===== config.mk =====
export PLATFORM = asap7
export DESIGN_NAME = ram_port_arbiter
export DESIGN_NICKNAME = d
export VERILOG_FILES = /design/src/rtl/arb_pkg.sv /design/src/rtl/arb_port_mux.sv /design/src/rtl/ram_port_arbiter.sv
export SDC_FILE = /design/constraint.sdc
export NUM_CORES = 1
export LEC_CHECK = 0
export BUFFER_PORTS_ARGS = -buffer_cell BUFx2_ASAP7_75t_R
export CORE_MARGIN = 0.75
export CORE_UTILIZATION = 55
export CORNER = BC
export DETAILED_ROUTE_END_ITERATION = 8
export MAX_ROUTING_LAYER = M5
export PLACE_DENSITY = 0.87
export SYNTH_ARGS = -nofsm -noshare
export SYNTH_HDL_FRONTEND = slang
export SYNTH_SLANG_ARGS = --single-unit

===== constraint.sdc =====
# times in ps, capacitances in fF
create_clock -name clk -period 575 [get_ports clk]
set_input_delay 57.5 -clock clk [delete_from_list [all_inputs] [get_ports clk]]
set_output_delay 57.5 -clock clk [all_outputs]
set_load 2 [all_outputs]

===== src/rtl/arb_pkg.sv =====
`default_nettype none
// ============================================================================
//  Module      : arb_pkg
//  Description : Shared constants for the data-RAM port arbiter. Holds the
//                arbiter state encodings, the fixed debug byte select and a
//                4-bit saturating increment helper.
//  Revision    : 1.0  initial release
// ============================================================================
package arb_pkg;

    // Arbiter ownership states
    localparam logic [0:0] ARB_CPU = 1'b0;
    localparam logic [0:0] ARB_DBG = 1'b1;

    // Debug accesses are always full-word
    localparam logic [3:0] DBG_SEL = 4'b1111;

    // Increment that sticks at the all-ones value instead of wrapping
    function automatic logic [3:0] sat_inc4(input logic [3:0] value);
        return (value == 4'hF) ? value : value + 4'd1;
    endfunction

endpackage
`default_nettype wire


===== src/rtl/arb_port_mux.sv =====
`default_nettype none
// ============================================================================
//  Module      : arb_port_mux
//  Description : 2:1 multiplexer of the RAM request bundle (address, write
//                data, byte select, read/write, extend type). The debug side
//                always presents a full-word select and a zero extend type.
//  Revision    : 1.0  initial release
// ============================================================================
module arb_port_mux
    import arb_pkg::*;
#(
    parameter int ADDR_W = 10
) (
    input  logic              i_sel_dbg,
    input  logic [ADDR_W-1:0] i_cpu_addr,
    input  logic [31:0]       i_cpu_wdata,
    input  logic [3:0]        i_cpu_sel,
    input  logic              i_cpu_rw,
    input  logic              i_cpu_ext,
    input  logic [ADDR_W-1:0] i_dbg_addr,
    input  logic [31:0]       i_dbg_wdata,
    input  logic              i_dbg_rw,
    output logic [ADDR_W-1:0] o_addr,
    output logic [31:0]       o_wdata,
    output logic [3:0]        o_sel,
    output logic              o_rw,
    output logic              o_ext
);

    assign o_addr  = i_sel_dbg ? i_dbg_addr  : i_cpu_addr;
    assign o_wdata = i_sel_dbg ? i_dbg_wdata : i_cpu_wdata;
    assign o_sel   = i_sel_dbg ? DBG_SEL     : i_cpu_sel;
    assign o_rw    = i_sel_dbg ? i_dbg_rw    : i_cpu_rw;
    assign o_ext   = i_sel_dbg ? 1'b0        : i_cpu_ext;

endmodule
`default_nettype wire


===== src/rtl/ram_port_arbiter.sv =====
`default_nettype none
// ============================================================================
//  Module      : ram_port_arbiter
//  Description : Shares the single data-RAM port between the CPU MEM stage
//                and a debug/loader port. CPU has default priority; debug is
//                forced in after STARVE_LIMIT denied cycles and limited to
//                DBG_BURST beats per grant while the CPU is running.
//                Optional macro ARB_STATS_EN adds stall/beat counters.
//  Revision    : 1.0  initial release
// ============================================================================
module ram_port_arbiter
    import arb_pkg::*;
#(
    parameter int ADDR_BITS    = 12,
    parameter int STARVE_LIMIT = 8,
    parameter int DBG_BURST    = 4
) (
    input  logic                 clk,
    input  logic                 rst,
    input  logic                 cpu_req,
    input  logic [ADDR_BITS-3:0] cpu_addr,
    input  logic [31:0]          cpu_wdata,
    input  logic [3:0]           cpu_sel,
    input  logic                 cpu_rw,
    input  logic                 cpu_ext,
    input  logic                 cpu_halt,
    output logic [31:0]          cpu_rdata,
    output logic                 cpu_stall,
    input  logic                 dbg_req,
    input  logic [ADDR_BITS-3:0] dbg_addr,
    input  logic [31:0]          dbg_wdata,
    input  logic                 dbg_rw,
    output logic                 dbg_gnt,
    output logic [31:0]          dbg_rdata,
    output logic                 dbg_rvalid,
    output logic [ADDR_BITS-3:0] ram_addr,
    output logic [31:0]          ram_data_in,
    output logic [3:0]           ram_sel,
    output logic                 ram_rw,
    output logic                 ram_extend_type,
    input  logic [31:0]          ram_data_out
`ifdef ARB_STATS_EN
    ,
    output logic [31:0]          stall_cycles,
    output logic [31:0]          dbg_beats
`endif
);

    localparam logic [7:0] c_starve_limit = 8'(STARVE_LIMIT);
    localparam logic [3:0] c_dbg_burst    = 4'(DBG_BURST);

    logic [0:0] r_state;
    logic [0:0] w_state_next;
    logic [7:0] r_starve_cnt;
    logic [3:0] r_beat_cnt;
    logic [3:0] w_beats_after;
    logic       w_starved;
    logic       w_dbg_gnt;
    logic       w_dbg_owns;
    logic       w_keep_dbg;
    logic       w_port_active;
    logic       w_mux_rw;
    logic [31:0] r_dbg_rdata;
    logic        r_dbg_rvalid;

    assign w_starved = (r_starve_cnt == c_starve_limit);

    // Grant decision; all combinational handshakes are held low during reset
    always_comb begin
        w_dbg_gnt = 1'b0;
        if (!rst) begin
            if (r_state == ARB_DBG) begin
                w_dbg_gnt = dbg_req;
            end else begin
                w_dbg_gnt = dbg_req & (~cpu_req | cpu_halt | w_starved);
            end
        end
    end

    // Debug drives the port while it holds the burst or is granted this cycle
    assign w_dbg_owns = ~rst & ((r_state == ARB_DBG) | w_dbg_gnt);

    // Beats completed in this burst once the current beat is counted; the
    // exit decision uses this so the CPU regains the port right after the
    // last allowed beat instead of one cycle later
    assign w_beats_after = (r_state == ARB_CPU) ? 4'd1 : sat_inc4(r_beat_cnt);
    assign w_keep_dbg    = w_dbg_gnt & (cpu_halt | ~cpu_req | (w_beats_after < c_dbg_burst));
    assign w_state_next  = w_keep_dbg ? ARB_DBG : ARB_CPU;

    // Ownership state, starvation counter and burst beat counter
    always_ff @(posedge clk or posedge rst) begin
        if (rst) begin
            r_state      <= ARB_CPU;
            r_starve_cnt <= 8'd0;
            r_beat_cnt   <= 4'd0;
        end else begin
            r_state    <= w_state_next;
            r_beat_cnt <= w_keep_dbg ? w_beats_after : 4'd0;
            if (w_dbg_gnt || !dbg_req) begin
                r_starve_cnt <= 8'd0;
            end else if (!w_starved) begin
                r_starve_cnt <= r_starve_cnt + 8'd1;
            end
        end
    end

    // Debug read data is captured at the grant edge and flagged for one cycle
    always_ff @(posedge clk or posedge rst) begin
        if (rst) begin
            r_dbg_rdata  <= 32'd0;
            r_dbg_rvalid <= 1'b0;
        end else begin
            r_dbg_rvalid <= w_dbg_gnt & ~dbg_rw;
            if (w_dbg_gnt && !dbg_rw) begin
                r_dbg_rdata <= ram_data_out;
            end
        end
    end

    arb_port_mux #(
        .ADDR_W (ADDR_BITS-2)
    ) u_port_mux (
        .i_sel_dbg   (w_dbg_owns),
        .i_cpu_addr  (cpu_addr),
        .i_cpu_wdata (cpu_wdata),
        .i_cpu_sel   (cpu_sel),
        .i_cpu_rw    (cpu_rw),
        .i_cpu_ext   (cpu_ext),
        .i_dbg_addr  (dbg_addr),
        .i_dbg_wdata (dbg_wdata),
        .i_dbg_rw    (dbg_rw),
        .o_addr      (ram_addr),
        .o_wdata     (ram_data_in),
        .o_sel       (ram_sel),
        .o_rw        (w_mux_rw),
        .o_ext       (ram_extend_type)
    );

    // A write only reaches the RAM when the selected requester is actually active
    assign w_port_active = w_dbg_owns ? w_dbg_gnt : (cpu_req & ~rst);
    assign ram_rw        = w_mux_rw & w_port_active;

    assign cpu_rdata  = ram_data_out;
    assign cpu_stall  = cpu_req & w_dbg_owns;
    assign dbg_gnt    = w_dbg_gnt;
    assign dbg_rdata  = r_dbg_rdata;
    assign dbg_rvalid = r_dbg_rvalid;

`ifdef ARB_STATS_EN
    logic [31:0] r_stall_cycles;
    logic [31:0] r_dbg_beats;

    // Free-running wrap-around counters of stalled cycles and debug beats
    always_ff @(posedge clk or posedge rst) begin
        if (rst) begin
            r_stall_cycles <= 32'd0;
            r_dbg_beats    <= 32'd0;
        end else begin
            if (cpu_stall) begin
                r_stall_cycles <= r_stall_cycles + 32'd1;
            end
            if (w_dbg_gnt) begin
                r_dbg_beats <= r_dbg_beats + 32'd1;
            end
        end
    end

    assign stall_cycles = r_stall_cycles;
    assign dbg_beats    = r_dbg_beats;
`endif

endmodule
`default_nettype wire


# After elaboration in Yosys (flattened, before gate mapping)
# Cells that the tools add are included.
[classes] add_sub_neg=2 magnitude_cmp=1 eq_ne=3 n_mux=14 n_bitwise=14 reduce_logical=4
[op_table] operator="32-bit two-way mux" count=1
[op_table] operator="4-bit two-way mux" count=4
[op_table] operator="8-bit two-way mux" count=2
[op_table] operator="10-bit two-way mux" count=1
[op_table] operator="8-bit by 1-bit adder with 8-bit output, second input constant" count=1
[op_table] operator="8-bit by 4-bit equality test with 1-bit output, second input constant" count=1
[op_table] operator="1-bit AND" count=7
[op_table] operator="1-bit two-way mux" count=6
[op_table] operator="4-bit by 1-bit adder with 4-bit output, second input constant" count=1
[op_table] operator="4-bit equality test, second input constant" count=1
[op_table] operator="4-bit by 3-bit < comparator with 1-bit output, second input constant" count=1
[op_table] operator="1-bit bitwise OR" count=4
[op_table] operator="1-bit inverter" count=3
[op_table] operator="1-bit logical NOT" count=2
[op_table] operator="2-bit by 1-bit inequality test with 1-bit output, second input constant" count=1
[op_table] operator="1-bit logical AND" count=1
[op_table] operator="1-bit logical OR" count=1
[word_totals] regBits=46 in_bits=128 output_inout_bits=115 elab_cells=43

# Longest topological paths before layout
# Gate-level depths: netlist of the first run.
[depth] word_depth=10 ltp_mapped=7 ltp_nobuf=5

# Cells and area by module
# Synthesis of the first run repeated with hierarchy kept, for this count alone.
[hier_totals] hier_cells=351 area_unflattened_um2=47.997
[by_module_without_submodules] module="ram_port_arbiter" n_inst=1 cells_each=250 area_each_um2=38.550 seq_area_each_um2=17.438
[by_module_without_submodules] module="arb_port_mux" n_inst=1 cells_each=101 area_each_um2=9.448 seq_area_each_um2=0.000

# Worst setup path after synthesis of the first run
# Ideal clock, no wire load.
[synth_path] path_kind="input to output" startpoint="input port rst" endpoint="output port ram_rw" t_arrival_ps=197.3 required_time_ps=517.5 setup_slack_ps=320.2 path_stages=5 n_path_buf=2 cell_sequence="BUFx2 INVx1 BUFx3 AND4x1 AO21x1"
[synth_between] elab_chain_len=5 word_cells_on_any_way=8 classes_between="mux: 3; bitwise: 5"
[synth_lines] item="start: declaration" line_no="ram_port_arbiter.sv:19" source="input logic rst,"
[synth_lines] item="1-bit two-way mux" line_no="ram_port_arbiter.sv:71" source="if (!rst) begin"
[synth_lines] item="1-bit bitwise OR" line_no="ram_port_arbiter.sv:81" source="assign w_dbg_owns = ~rst & ((r_state == ARB_DBG) | w_dbg_gnt);"
[synth_lines] item="1-bit AND" line_no="ram_port_arbiter.sv:81"
[synth_lines] item="1-bit two-way mux (on tied branches)" line_no="arb_port_mux.sv:33, ram_port_arbiter.sv:140"
[synth_lines] item="1-bit AND (*)" line_no="ram_port_arbiter.sv:141" source="assign ram_rw = w_mux_rw & w_port_active;"
[synth_lines] item="end: declaration" line_no="ram_port_arbiter.sv:39" source="output logic ram_rw,"
# Mark *: on every way between the ends. The rest lies on a longest branch, timed or not.

# Final worst setup path of the first run
[layout_path] startpoint="register r_state" endpoint="output port ram_sel[0]"
[layout_between] elab_chain_len=5
[layout_lines] item="start: declaration" line_no="ram_port_arbiter.sv:52" source="logic [0:0] r_state;"
[layout_lines] item="start signal: assignment" line_no="ram_port_arbiter.sv:97" source="r_state <= w_state_next;"
[layout_lines] item="1-bit two-way mux" line_no="ram_port_arbiter.sv:72" source="if (r_state == ARB_DBG) begin"
[layout_lines] item="1-bit two-way mux" line_no="ram_port_arbiter.sv:71"
[layout_lines] item="1-bit bitwise OR (*)" line_no="ram_port_arbiter.sv:81"
[layout_lines] item="1-bit AND (*)" line_no="ram_port_arbiter.sv:81"
[layout_lines] item="4-bit two-way mux (*)" line_no="arb_port_mux.sv:32" source="assign o_sel = i_sel_dbg ? DBG_SEL : i_cpu_sel;"
[layout_lines] item="end: declaration" line_no="ram_port_arbiter.sv:38" source="output logic [3:0] ram_sel,"
# Marks and branches as above.

==> run summary, run 1 <==
Detail Route Antenna Nets: 0
Root Driver: BUFx4
Routability cong.: 0.607
First-pass GRT wire length: 3440 um
Share of total power in sequential cells: 25.7%
Max FO, Critical Path: 44
Clock Sinks: 46
Yosys reg bits: 46
DRT iter0 DRCs: 367
Post-layout util: 64.9%
Lkg Pwr: 58.0 nW
Hold Path Depth: 3
Num rows: 46
P_int: 0.000230 W
Max-Slew Margin vs Limit: 27.7%
Clk slew on worst S/H paths: 22 ps
Post-CTS Hold Buffers: 0
Worst path top cell family by delay: simple AND/OR/NAND/NOR gates
Post-Syn Area: 85.8 um2
Post-route setup slack: 166 ps
Sequential share of the synthesized area: 20.3%
Leading area contributor after synthesis: DFFASRHQNx1
Crit-path max cell delay: 96 ps
Total of max-cap violations: 0
Synth area leaders: DFFASRHQNx1, NAND2x1, OA211x2
Origin of the critical flop-to-flop path: r_starve_cnt[0]
Period utilization: 71.1%
Net Sw Frac: 41.0%
Combinational fraction of design power: 57.0%
Routed wl M3: 1010 um
Die area: 196 um2
M2 Wirelength: 754 um
Bufs and invs on worst path: 3
Worst hold path type: in -> reg
Synth warn: 1
Area Overhead vs Synth: 17.2%
Final hold vios: 0
Actual slew at the worst max-slew pin: 231 ps
Fmax: 2450 MHz
R2R cell count: 5
Slowest-stage cell, CP: OR3x1
Worst-Skew Late Latency: 43 ps
Switch Pwr: 0.000160 W
Die Ht: 14.0 um
CTS tree: done
Total number of vias: 8247
Clock Skew: 2.72 ps
Gr ovfl total: 0
Status: finished, final reports clean
Initial Util: 55.4%
Setup Buffers After CTS: 0
Pins over their slew limit: 0
Pre-antenna DRT Iters: 4
HPWL Detailed: 1460 um
Hold Path Origin: ram_data_out[20]
# diodes: 0
Critical R2R Capture: r_starve_cnt[7]
Count of different cell masters after synthesis: 26
Vias/cell: 7.69
Port Buffer Count: 242
Ports: 243
Chip width: 14.0 um
Yosys top cell area share: 20.3%
Required time worst endpoint: 518 ps
Startpoint types: register
Crit path DAT: 351 ps
Setup Slack @ Placement: 205 ps
Clock Power Share: 17.4%
Number of global-route vias before repair: 7590
DRC Markers: 0
Final #Nets: 1107
Period minus WS final: 409 ps
R2r setup slk: 261 ps
Floorplan Core Area: 155 um2
Setup Viol. Count Final: 0
Power density over the cells: 3870 nW/um2
Fin Setup TNS: 0 ps
Total track usage: 17.1%
Crit end category: primary output
Mapped Avg Cell Area: 0.108 um2
TritonCTS Buffers: 5
Fraction of layout instances using a drive strength above 1: 46.6%
Setup CP Type: reg -> out
Clk buf depth: 2
Mapped Cells: 793
RSZ-0062 raised after global routing: no
H-tree Lvls: 2
WHS Endpoint: dbg_rdata[20]
Ordered cell list for the critical path: INVx3, OR3x1, OAI21x1, INVx3, OR3x1, BUFx2
Drt wl/cell: 2.06 um
M4 routed WL: 361 um
Pin count of the biggest net entering global routing: 80
WL final: 2210 um
Peak supply drop: 0.00151 V
# resized after CTS: 0
## synthesized netlist by cell type
cell         number
OR4x1            77
TIEHIx1           1
BUFx3             9
BUFx6f            5
XOR2x2            2
INVx2             1
AND5x2            1
OR5x1             1
AND2x2            5
NOR2x1            3
INVx3             2
NAND2x2          30
OA222x2          42
OR2x2             3
BUFx2           101
AND4x1            3
OAI21x1           3
AND3x1            9
AO21x1           35
DFFASRHQNx1      46
OA211x2          69
AO22x2            1
NAND2x1          95
OR3x1            82
INVx1           124
OA21x2           43
## worst max-delay path by stage
stage               startpoint     endpoint  cells after the start
finish                 r_state   ram_sel[0]                      6
global route           r_state   ram_sel[0]                      6
CTS                    r_state   ram_sel[0]                      6
detailed placement    cpu_halt  ram_addr[5]                      6
global placement      cpu_halt  ram_addr[5]                      6
floorplan                  rst       ram_rw                      5
## power by group through the flow
stage	Sequential, W	Combinational [W]	Clock, W
2_1_floorplan	0.000100	0.000165	0
3_3_place_gp	0.000102	0.000219	0
3_5_place_dp	0.000102	0.000220	0
4_1_cts	0.0000998	0.000221	0.0000685
5_1_grt	0.000100	0.000230	0.0000720
6_report	0.0000999	0.000222	0.0000675
## placed cells by master, fill, tap and decap left out
cell,Yosys,layout
BUFx4,0,5
OA21x2,43,43
BUFx3,9,7
NAND2x1,95,95
OR5x1,1,1
DFFASRHQNx1,46,46
OR2x2,3,3
NAND2x2,30,30
INVx2,1,2
INVx3,2,3
OR4x1,77,77
INVx4,0,1
OA211x2,69,69
OAI21x1,3,3
BUFx2,101,243
AND5x2,1,1
AO22x2,1,1
XOR2x2,2,2
AND4x1,3,3
OR3x1,82,82
AND2x2,5,5
AO21x1,35,35
TIEHIx1,1,46
OA222x2,42,42
INVx1,124,123
NOR2x1,3,3
AND3x1,9,9
## final cells by class
type | instances | area [um2]
Inverter | 127 | 5.64
Clock buffer | 6 | 0.583
Tap cell | 92 | 2.68
Timing Repair Buffer | 249 | 18.3
Tie cell | 46 | 2.01
Clock inverter | 2 | 0.160
Multi-Input combinational cell | 504 | 53.8
Sequential cell | 46 | 17.4
Fill cell | 878 | 54.3
## per-stage QoR
| step | instance area [um2] | instances | hold slack (ps) | power, W |
|---|---|---|---|---|
| final | 101 | 1072 | 53.2 | 0.000389 |
| after detailed placement | 99.9 | 1064 | 54.0 | 0.000322 |
| after CTS | 101 | 1072 | 52.8 | 0.000389 |
| after global placement | 99.9 | 1064 | 53.8 | 0.000321 |
| after global routing | 101 | 1072 | 52.7 | 0.000403 |
| after floorplan | 87.8 | 838 | 50.8 | 0.000265 |
## per-layer routing
layer	vias to the layer above	track usage, %	share of wire, %
M4	112	3.90	16
M5	0	3.10	3.7
M6	0	-	0
M7	-	-	0
M2	4222	32.1	34
M1	3107	-	-
M3	806	25.2	46
## tightest hold or removal path: cells and delay by family
family | cells | cell delay (ps)
AOI/OAI and AO/OA | 1 | 18
and+or+nand+nor | 1 | 11
buffers and inverters | 1 | 10
## flip-flops by register name (all words and copies together), names as in the netlist
register / count
r_beat_cnt: 4
dbg_rvalid: 1
r_state: 1
dbg_rdata: 32
r_starve_cnt: 8
## cell families (layout without fill, tap and decap cells)
| group | after synthesis | count (layout) | synth area share, % |
|---|---|---|---|
| XOR/XNOR | 2 | 2 | 0.374 |
| flip-flops | 46 | 46 | 20.3 |
| AO/OA/AOI/OAI | 193 | 193 | 27.2 |
| other | 1 | 46 | 0.0510 |
| buffers and inverters | 242 | 384 | 16.9 |
| AND/OR/NAND/NOR | 309 | 309 | 35.2 |
(Power assumes the default switching activity.)
==> run 2: changes to the inputs <==
CORE_UTILIZATION = 47   (was 55)
PLACE_DENSITY = 0.79   (was 0.87)
clock period = 375 ps   (was 575 ps; I/O delays follow)
==> run 2 against run 1 <==
Net effect: die area up 15%; wire length up 2.6%; hold slack worse by 26 ps; global-route usage down 1.9 points; non-clock buffer count up 12; flip-flop and latch count unchanged; clock power up 63%; clock skew down 0.083 ps; highest routed layer unchanged; largest cell class unchanged; register-to-register slack worse by 150 ps; utilization down 7.6 points.
==> run summary, run 2 (synthesis results as in run 1) <==
Status: finished, final reports clean (unchanged)
Required time worst endpoint: 338 ps (was 518 ps)
Drt wl/cell: 2.08 um (was 2.06 um)
Switch Pwr: 0.000244 W (was 0.000160 W)
Ports: 243 (unchanged)
Origin of the critical flop-to-flop path: r_state (was r_starve_cnt[0])
Setup Viol. Count Final: 0 (unchanged)
Net Sw Frac: 40.4% (was 41.0%)
Bufs and invs on worst path: 2 (was 3)
# diodes: 0 (unchanged)
Fraction of layout instances using a drive strength above 1: 47.4% (was 46.6%)
Vias/cell: 7.62 (was 7.69)
Critical R2R Capture: dbg_rdata[9] (was r_starve_cnt[7])
Fill count: 1070 (was 878)
Leading cell types in the layout, fill and taps excluded: BUFx2, INVx1, NAND2x1 (unchanged)
Floorplan Core Area: 179 um2 (was 155 um2)
Number of global-route vias before repair: 7600 (was 7590)
Pin count of the biggest net entering global routing: 81 (was 80)
Share of total power in sequential cells: 25.4% (was 25.7%)
Layout Cells excl Fill: 1090 (was 1072)
Max reg flops: 32 (unchanged)
Detail Route Antenna Nets: 0 (unchanged)
Final hold vios: 0 (unchanged)
Ordered cell list for the critical path: AND4x1, AND5x2, BUFx3, OA222x2, NAND2x1, BUFx2 (was INVx3, OR3x1, OAI21x1, INVx3, OR3x1, BUFx2)
Crit path DAT: 291 ps (was 351 ps)
Period utilization: 87.6%
RSZ-0062 raised after global routing: no (unchanged)
Post-CTS Hold Buffers: 0 (unchanged)
# resized after CTS: 0 (unchanged)
Fmax: 3040 MHz
Period minus WS final: 329 ps
Design Area, Final: 102 um2 (was 101 um2)
Actual slew at the worst max-slew pin: 147 ps (was 231 ps)
Num rows: 49 (was 46)
H-tree Lvls: 2 (unchanged)
Worst path top cell family by delay: simple AND/OR/NAND/NOR gates (unchanged)
P_int: 0.000359 W (was 0.000230 W)
Max-Slew Margin vs Limit: 54.1% (was 27.7%)
DRT iter0 DRCs: 307 (was 367)
# placed instances: 1082 (was 1064)
Gr ovfl total: 0 (unchanged)
Routability cong.: 0.593 (was 0.607)
Max FO, Critical Path: 31 (was 44)
Worst path depth: 6 (unchanged)
Final #Nets: 1119 (was 1107)
WHS Endpoint: dbg_rvalid (was dbg_rdata[20])
Startpoint types: register (unchanged)
Clock Skew: 2.64 ps (was 2.72 ps)
Total track usage: 15.2% (was 17.1%)
Area Overhead vs Synth: 19.2% (was 17.2%)
Setup Buffers After CTS: 0 (unchanged)
Clk buf depth: 2 (unchanged)
Setup CP Type: reg -> out (unchanged)
Hold Path Depth: 2 (was 3)
Chip width: 15.0 um (was 14.0 um)
Worst hold path type: in -> reg (unchanged)
Fin Setup TNS: 0 ps (unchanged)
Total of max-cap violations: 0 (unchanged)
Initial Util: 48.1% (was 55.4%)
Port Buffer Count: 242 (unchanged)
R2r setup slk: 112 ps (was 261 ps)
Die area: 225 um2 (was 196 um2)
DRC Markers: 0 (unchanged)
Commonest non-fill, non-tap cell in the layout: BUFx2 (unchanged)
Combinational fraction of design power: 56.4% (was 57.0%)
Worst-Skew Late Latency: 43 ps (about the same)
Total number of vias: 8301 (was 8247)
Pins over their slew limit: 0 (unchanged)
First-pass GRT wire length: 3580 um (was 3440 um)
Die Ht: 15.0 um (was 14.0 um)
Peak supply drop: 0.00207 V (was 0.00151 V)
Lkg Pwr: 59.5 nW (was 58.0 nW)
Hold Path Origin: dbg_rw (was ram_data_out[20])
Clock Power Share: 18.2% (was 17.4%)
Power density over the cells: 5890 nW/um2 (was 3870 nW/um2)
CTS tree: done (unchanged)
R2R cell count: 5 (unchanged)
HPWL Detailed: 1530 um (was 1460 um)
Slowest-stage cell, CP: DFFASRHQNx1 (was OR3x1)
Clock Sinks: 46 (unchanged)
Clk slew on worst S/H paths: 20 ps (was 22 ps)
WL final: 2270 um (was 2210 um)
TritonCTS Buffers: 5 (unchanged)
Root Driver: BUFx4 (unchanged)
Pre-antenna DRT Iters: 4 (unchanged)
Crit-path max cell delay: 62 ps (was 96 ps)
Hold WS: 27.0 ps (was 53.2 ps)
Crit end category: primary output (unchanged)
Placed Area: 102 um2 (was 99.9 um2)
[run 2: area by class of cell]
type	instances	area, um2	area share [%]
clock buffers	6	0.685	0.670
flip-flops and latches	46	17.4	17.0
tie cells	46	2.01	1.97
multi-input cells	504	53.9	52.7
repair buffers	261	19.7	19.2
well taps	98	2.86	2.79
inverters	127	5.64	5.51
clock inverters	2	0.146	0.142
[run 2: worst max path at each step]
stage | start | end | slack [ps]
after floorplan | r_starve_cnt[1] | ram_addr[6] | 156
after global placement | rst | ram_addr[5] | 101
after detailed placement | rst | ram_addr[5] | 100
after CTS | r_starve_cnt[0] | ram_addr[5] | 55
after global routing | r_starve_cnt[0] | ram_addr[5] | 41
final | r_starve_cnt[0] | ram_addr[5] | 46
[run 2: worst reg2reg max path, stage by stage, from the launching register on]
cell and delay (ps):
DFFASRHQNx1 71, INVx3 47, OR3x1 41, BUFx3 33, OR3x1 40, OA211x2 28
[run 2: layer usage]
metal	wire length [um]	track usage, %	vias to the layer above
M1	-	-	3131
M2	844	29.5	4351
M3	1020	21.8	723
M4	337	3.48	96
M5	66	2.44	0
M6	0	-	0
M7	0	-	-
[run 2: power groups by stage]
| stage | logic (W) | clock network, W | registers (W) |
|---|---|---|---|
| final | 0.000340 | 0.000110 | 0.000153 |
| after global routing | 0.000354 | 0.000116 | 0.000154 |
| after CTS | 0.000340 | 0.000111 | 0.000153 |
| after detailed placement | 0.000339 | 0 | 0.000157 |
| after global placement | 0.000337 | 0 | 0.000157 |
| after floorplan | 0.000253 | 0 | 0.000154 |
[run 2: per-stage QoR]
stage                     util [%]  worst slack, ps  total power [W]
after CTS                     57.3             55.0         0.000603
after global routing          57.3             41.2         0.000625
after detailed placement      56.8             99.8         0.000495
final                         57.3             46.4         0.000603
after floorplan                  -              156         0.000407
after global placement        56.8              101         0.000493
